File: src/rtl/ram_arbiter_pkg.sv
// Shared client definitions for the RAM arbiter.
// Two clients, selected by a one-bit tag.
package ram_arbiter_pkg;

    localparam int NUM_CLIENTS = 2;

    typedef enum logic {
        CLIENT0 = 1'b0,
        CLIENT1 = 1'b1
    } client_e;

endpackage

File: src/rtl/rr_arb2.sv
// Two-client round-robin arbiter.
// sel is the would-be winner; en can veto the grant.
module rr_arb2
    import ram_arbiter_pkg::*;
(
    input  logic                   clk,
    input  logic                   rst_n,
    input  logic [NUM_CLIENTS-1:0] req,
    input  logic                   en,
    output logic [NUM_CLIENTS-1:0] gnt,
    output client_e                sel
);

    client_e last;

    // Pick the winner: sole requester, else the one not last granted
    always_comb begin
        sel = CLIENT0;
        case (req)
            2'b01:   sel = CLIENT0;
            2'b10:   sel = CLIENT1;
            2'b11:   sel = (last == CLIENT1) ? CLIENT0 : CLIENT1;
            default: sel = CLIENT0;
        endcase
    end

    // Grant only when someone asks and the caller allows it
    always_comb begin
        gnt = '0;
        if (en && (req != '0)) begin
            gnt = (sel == CLIENT1) ? 2'b10 : 2'b01;
        end
    end

    // Remember the last granted client; starts as client 1
    always_ff @(posedge clk or negedge rst_n) begin
        if (!rst_n) begin
            last <= CLIENT1;
        end else if (gnt != '0) begin
            last <= sel;
        end
    end

endmodule

File: src/rtl/simple_dual_ram.sv
// Simple dual-port RAM: one write port, one read port.
// Read data is registered, valid the cycle after the address.
module simple_dual_ram #(
    parameter int SIZE  = 8,
    parameter int DEPTH = 256,
    parameter int AW    = $clog2(DEPTH)
) (
    input  logic            wclk,
    input  logic            we,
    input  logic [AW-1:0]   waddr,
    input  logic [SIZE-1:0] wdata,
    input  logic            rclk,
    input  logic [AW-1:0]   raddr,
    output logic [SIZE-1:0] rdata
);

    logic [SIZE-1:0] mem [DEPTH];

    // Write port: store on the edge when enabled
    always_ff @(posedge wclk) begin
        if (we) begin
            mem[waddr] <= wdata;
        end
    end

    // Read port: register the addressed word every cycle
    always_ff @(posedge rclk) begin
        rdata <= mem[raddr];
    end

endmodule

File: src/rtl/ram_arbiter.sv
// Two clients sharing one simple dual-port RAM.
// Write and read ports each have their own round-robin arbiter.
module ram_arbiter
    import ram_arbiter_pkg::*;
#(
    parameter  int SIZE  = 8,
    parameter  int DEPTH = 256,
    localparam int AW    = $clog2(DEPTH)
) (
    input  logic            clk,
    input  logic            rst_n,
    input  logic            c0_wvalid,
    input  logic [AW-1:0]   c0_waddr,
    input  logic [SIZE-1:0] c0_wdata,
    output logic            c0_wready,
    input  logic            c0_rvalid_req,
    input  logic [AW-1:0]   c0_raddr,
    output logic            c0_rready,
    output logic            c0_rvalid,
    output logic [SIZE-1:0] c0_rdata,
    input  logic            c1_wvalid,
    input  logic [AW-1:0]   c1_waddr,
    input  logic [SIZE-1:0] c1_wdata,
    output logic            c1_wready,
    input  logic            c1_rvalid_req,
    input  logic [AW-1:0]   c1_raddr,
    output logic            c1_rready,
    output logic            c1_rvalid,
    output logic [SIZE-1:0] c1_rdata
);

    logic [NUM_CLIENTS-1:0] wreq;
    logic [NUM_CLIENTS-1:0] rreq;
    logic [NUM_CLIENTS-1:0] wgnt;
    logic [NUM_CLIENTS-1:0] rgnt;
    client_e                wsel;
    client_e                rsel;
    logic                   ram_we;
    logic [AW-1:0]          ram_waddr;
    logic [SIZE-1:0]        ram_wdata;
    logic [AW-1:0]          ram_raddr;
    logic [SIZE-1:0]        ram_rdata;
    logic                   hazard;
    logic                   pend_valid;
    client_e                pend_tag;

    // Requests are masked during reset so nothing is granted
    assign wreq = {c1_wvalid, c0_wvalid} & {2{rst_n}};
    assign rreq = {c1_rvalid_req, c0_rvalid_req} & {2{rst_n}};

    rr_arb2 u_warb (
        .clk   (clk),
        .rst_n (rst_n),
        .req   (wreq),
        .en    (1'b1),
        .gnt   (wgnt),
        .sel   (wsel)
    );

    assign ram_we    = |wgnt;
    assign ram_waddr = (wsel == CLIENT1) ? c1_waddr : c0_waddr;
    assign ram_wdata = (wsel == CLIENT1) ? c1_wdata : c0_wdata;
    assign ram_raddr = (rsel == CLIENT1) ? c1_raddr : c0_raddr;

    // A read colliding with this cycle's write waits a cycle
    assign hazard = ram_we && (ram_raddr == ram_waddr);

    rr_arb2 u_rarb (
        .clk   (clk),
        .rst_n (rst_n),
        .req   (rreq),
        .en    (!hazard),
        .gnt   (rgnt),
        .sel   (rsel)
    );

    assign c0_wready = wgnt[0];
    assign c1_wready = wgnt[1];
    assign c0_rready = rgnt[0];
    assign c1_rready = rgnt[1];

    simple_dual_ram #(
        .SIZE  (SIZE),
        .DEPTH (DEPTH),
        .AW    (AW)
    ) u_ram (
        .wclk  (clk),
        .we    (ram_we),
        .waddr (ram_waddr),
        .wdata (ram_wdata),
        .rclk  (clk),
        .raddr (ram_raddr),
        .rdata (ram_rdata)
    );

    // Track which client owns the read data arriving next cycle
    always_ff @(posedge clk or negedge rst_n) begin
        if (!rst_n) begin
            pend_valid <= 1'b0;
            pend_tag   <= CLIENT0;
        end else begin
            pend_valid <= |rgnt;
            pend_tag   <= rsel;
        end
    end

    assign c0_rvalid = pend_valid && (pend_tag == CLIENT0);
    assign c1_rvalid = pend_valid && (pend_tag == CLIENT1);
    assign c0_rdata  = ram_rdata;
    assign c1_rdata  = ram_rdata;

endmodule
File: config.mk
export PLATFORM = asap7
export DESIGN_NAME = ram_arbiter
export DESIGN_NICKNAME = d
export VERILOG_FILES = /design/src/rtl/ram_arbiter_pkg.sv /design/src/rtl/rr_arb2.sv /design/src/rtl/simple_dual_ram.sv /design/src/rtl/ram_arbiter.sv
export SDC_FILE = /design/constraint.sdc
export NUM_CORES = 2
export LEC_CHECK = 0
export ABC_CLOCK_PERIOD_IN_PS = 590
export BUFFER_PORTS_ARGS = -buffer_cell BUFx4_ASAP7_75t_R
export CORE_AREA = 1 1 65.4 65.6
export CORNER = BC
export DETAILED_ROUTE_END_ITERATION = 8
export DIE_AREA = 0 0 66.4 66.6
export MAX_ROUTING_LAYER = M5
export PLACE_DENSITY_LB_ADDON = 0.15
export SYNTH_ARGS = -nofsm -noshare
export SYNTH_HDL_FRONTEND = slang
export SYNTH_SLANG_ARGS = --single-unit
File: constraint.sdc
# times in ps, capacitances in fF
create_clock -name clk -period 590 [get_ports clk]
set_input_delay 88.5 -clock clk [delete_from_list [all_inputs] [get_ports clk]]
set_output_delay 88.5 -clock clk [all_outputs]
set_load 1 [all_outputs]
==> reports/qor.txt <==
Synth Warn # = 1
CTS max path bufs = 4
GR Util All Layers = 14.3%
worst-margin pin slew = 319 ps
minimum clock period = 563 ps
fill count = 18.8k
die height = 66.6 um
Leak = 1050 nW
Setup Buffers After CTS = 0
Site Rows = 238
Die Span X = 66.4 um
Skew-Pair Late Insertion Delay = 106 ps
post-synthesis simple-gate area fraction = 25.9%
Synth top area share = 41.5%
M2 WL = 18.3 mm
DR vias = 102k
Setup Skew = 15.3 ps
power per cell area = 9250 nW/um^2
NumNets Final = 10.7k
setup_tns = 0 ps
Pwr Total = 13.8 mW
fin crit share = 95.3%
synth top area cells = DFFHQNx1 (41%), NAND2x1 (22%), OA21x2 (15%)
worst-path maximum fanout = 17
drt total wl = 42.5 mm
IO Pins = 76
CORE AREA = 4140 um^2
grt total ovfl = 0
largest net degree at the start of global routing = 81
Hold Crit Class = in2async
Area Overhead vs Synth = 3.55%
DRT iter0 DRCs = 2306
Arrival @ worst endpoint = 474 ps
IO Port Bufs = 75
DRC violations left = 0
Critical Path End Type = output port
CTS tree = built
crit path kind = reg2out
vias per inst = 8.89
TritonCTS Buffers = 117
H-tree Lvls = 3
placer congestion estimate = 0.644
unrepaired setup endpoints after global routing = no
worst rel slew slack = 0.410%
Final Slew Violations = 0
post-synthesis xor/xnor area fraction = 0.0777%
Yosys reg bits = 2060
DR pass1 iterations = 6
VDD IR max = 0.00491 V
M4 WL = 3.28 mm
post-cts sizing count = 0
DP Wirelength = 27.2 mm
adder-cell share of the synthesized area = 0%
M3 Wirelength = 20.1 mm
Initial Utilization = 34.9%
mapped cell area = 1440 um^2
clk sinks = 2060
clk root buf = BUFx16f
largest family of logic cells by synthesized area = compound AO/OA/AOI/OAI gates
die area = 4420 um^2
Compound-Gate Fraction of Synth Area = 26.0%
CP required = 501 ps
synth unique cells = 38
endpoints failing setup = 0
outcome = finished, final reports clean
Synth area leader = DFFHQNx1
syn avg cell area = 0.130 um^2
fin util = 36.2%
vias in the first global route = 85.7k
Antenna Nets Post-Route = 0
Post-Syn Instances = 11.1k
share of cells above drive strength 1 = 35.0%
register area share after synthesis = 41.6%
max_cap viols = 0
Peak Freq = 1780 MHz
clock-pin transition on the worst setup and hold timing paths = 15 ps
FFs w/ async S/R, synth = 0.194%
Avg WL per Cell = 3.72 um
Main synth FF type = DFFHQNx1
startpoint types = flop
n_diodes = 0
hold violation total from the final report = 0
first-pass GRT wire length = 58.9 mm
## timing repair
action,in CTS,in global routing
hold endpoints to repair,5,0
setup endpoints to repair,0,0
hold buffers,8,0
## logic make-up after synthesis
| logic type | count (synthesis) |
|---|---|
| and+or+nand+nor | 4230 |
| xor gates and xnor gates | 7 |
| AOI/OAI and AO/OA | 3421 |
| DFF | 2060 |
| buffers and inverters | 1408 |
| other | 1 |
## layout by cell type (no fill, tap or decap), types with 5 or more instances in the layout
cell / count
OR3x1: 33
AND3x1: 22
AND2x4: 5
OAI21x1: 11
AO21x2: 11
OA33x2: 123
AO32x1: 5
AND2x2: 295
OR5x1: 37
OR4x1: 29
NOR2x1: 21
BUFx6f: 100
XNOR2x2: 7
AO221x1: 5
AOI21x1: 16
AO21x1: 559
BUFx4f: 21
AO211x2: 58
BUFx4: 75
BUFx24: 117
DFFHQNx1: 2056
OR2x2: 9
BUFx12: 15
AO31x2: 10
AND4x1: 93
NAND3x1: 12
BUFx2: 30
OA211x2: 219
INVx3: 18
NAND2x1: 3670
BUFx3: 214
INVx1: 372
OA21x2: 2056
BUFx16f: 9
AO33x2: 320
OA31x2: 20
## cell usage after synthesis (3+ instances only)
| master | n |
|---|---|
| BUFx3 | 31 |
| AOI21x1 | 16 |
| INVx1 | 375 |
| NOR2x1 | 21 |
| OR5x1 | 37 |
| AO22x1 | 4 |
| OA33x2 | 123 |
| AND3x1 | 22 |
| AO221x1 | 5 |
| OR2x2 | 9 |
| BUFx4f | 3 |
| AND2x2 | 298 |
| OA31x2 | 20 |
| AND4x1 | 93 |
| AO31x2 | 10 |
| NAND3x1 | 12 |
| DFFHQNx1 | 2056 |
| OR4x1 | 29 |
| OA211x2 | 219 |
| AO32x1 | 5 |
| NAND2x1 | 3670 |
| AO211x2 | 58 |
| OAI21x1 | 11 |
| AO33x2 | 320 |
| AO21x1 | 570 |
| DFFASRHQNx1 | 4 |
| OA21x2 | 2056 |
| BUFx6f | 5 |
| BUFx2 | 993 |
| AND5x1 | 4 |
| OR3x1 | 33 |
| XNOR2x2 | 7 |
## routing by layer
layer  part of all wire [%]  GRT usage [%]  vias up
M7                        0              -        -
M6                        0              -        0
M5                      1.9           1.44        0
M4                      7.7           1.98      412
M3                       47           22.3     5375
M2                       43           27.8    59238
M1                        -              -    36551
## final timing paths
| kind | start | endpoint | slack, ps | cells past startpoint |
|---|---|---|---|---|
| worst min register to register | u_ram.mem[118][0] | u_ram.mem[118][0] | 39 | 1 |
| min in group clk | c0_wvalid | u_warb.last | 35 | 5 |
| worst max register to register | u_rarb.last | u_ram.rdata[4] | 75 | 10 |
| max in group asynchronous | rst_n | u_rarb.last | 529 | 5 |
| worst max-delay path | u_rarb.last | c0_rready | 27 | 9 |
| worst min-delay path | rst_n | u_warb.last | 33 | 5 |
## through the flow
| stage | setup WS [ps] | cell area [um^2] | instances | hold WS, ps |
|---|---|---|---|---|
| final | 27.5 | 1500 | 11421 | 33.4 |
| after global routing | 9.17 | 1500 | 11421 | 19.7 |
| after CTS | 3.94 | 1500 | 11421 | 4.36 |
| after detailed placement | 31.6 | 1430 | 11203 | 37.9 |
| after global placement | 18.3 | 1430 | 11203 | 37.6 |
| after floorplan | 162 | 1440 | 11130 | 36.6 |
## area by class of cell
| cell class | count | area (um^2) | area share, % |
|---|---|---|---|
| clock buffer | 183 | 61.2 | 4.09 |
| clock inverter | 27 | 3.19 | 0.213 |
| inverter | 375 | 16.5 | 1.10 |
| multi-input combinational | 7658 | 751 | 50.2 |
| sequential | 2060 | 601 | 40.2 |
| tap | 716 | 20.9 | 1.40 |
| tie | 4 | 0.175 | 0.0117 |
| timing repair buffer | 398 | 42.0 | 2.81 |
## worst max-delay path: stages (launching register included)
cell and delay (ps):
DFFASRHQNx1 69, OAI21x1 66, INVx2 37, AND2x2 25
AO21x1 33, XNOR2x2 26, AND4x1 21, AO21x1 33
NOR2x1 20, BUFx4 24
## where the power goes
| group | internal, mW | leakage (nW) | switching (mW) |
|---|---|---|---|
| clock network | 3.11 | 64.2 | 2.02 |
| logic | 1.20 | 716 | 1.23 |
| registers | 5.97 | 273 | 0.307 |
## flip-flops by register name (all words and copies together) (netlist names)
name and cells:
u_ram.mem 2048, u_ram.rdata 8, pend_tag 1, pend_valid 1
u_rarb.last 1, u_warb.last 1
Note: power is estimated with default switching activity, not from simulation.
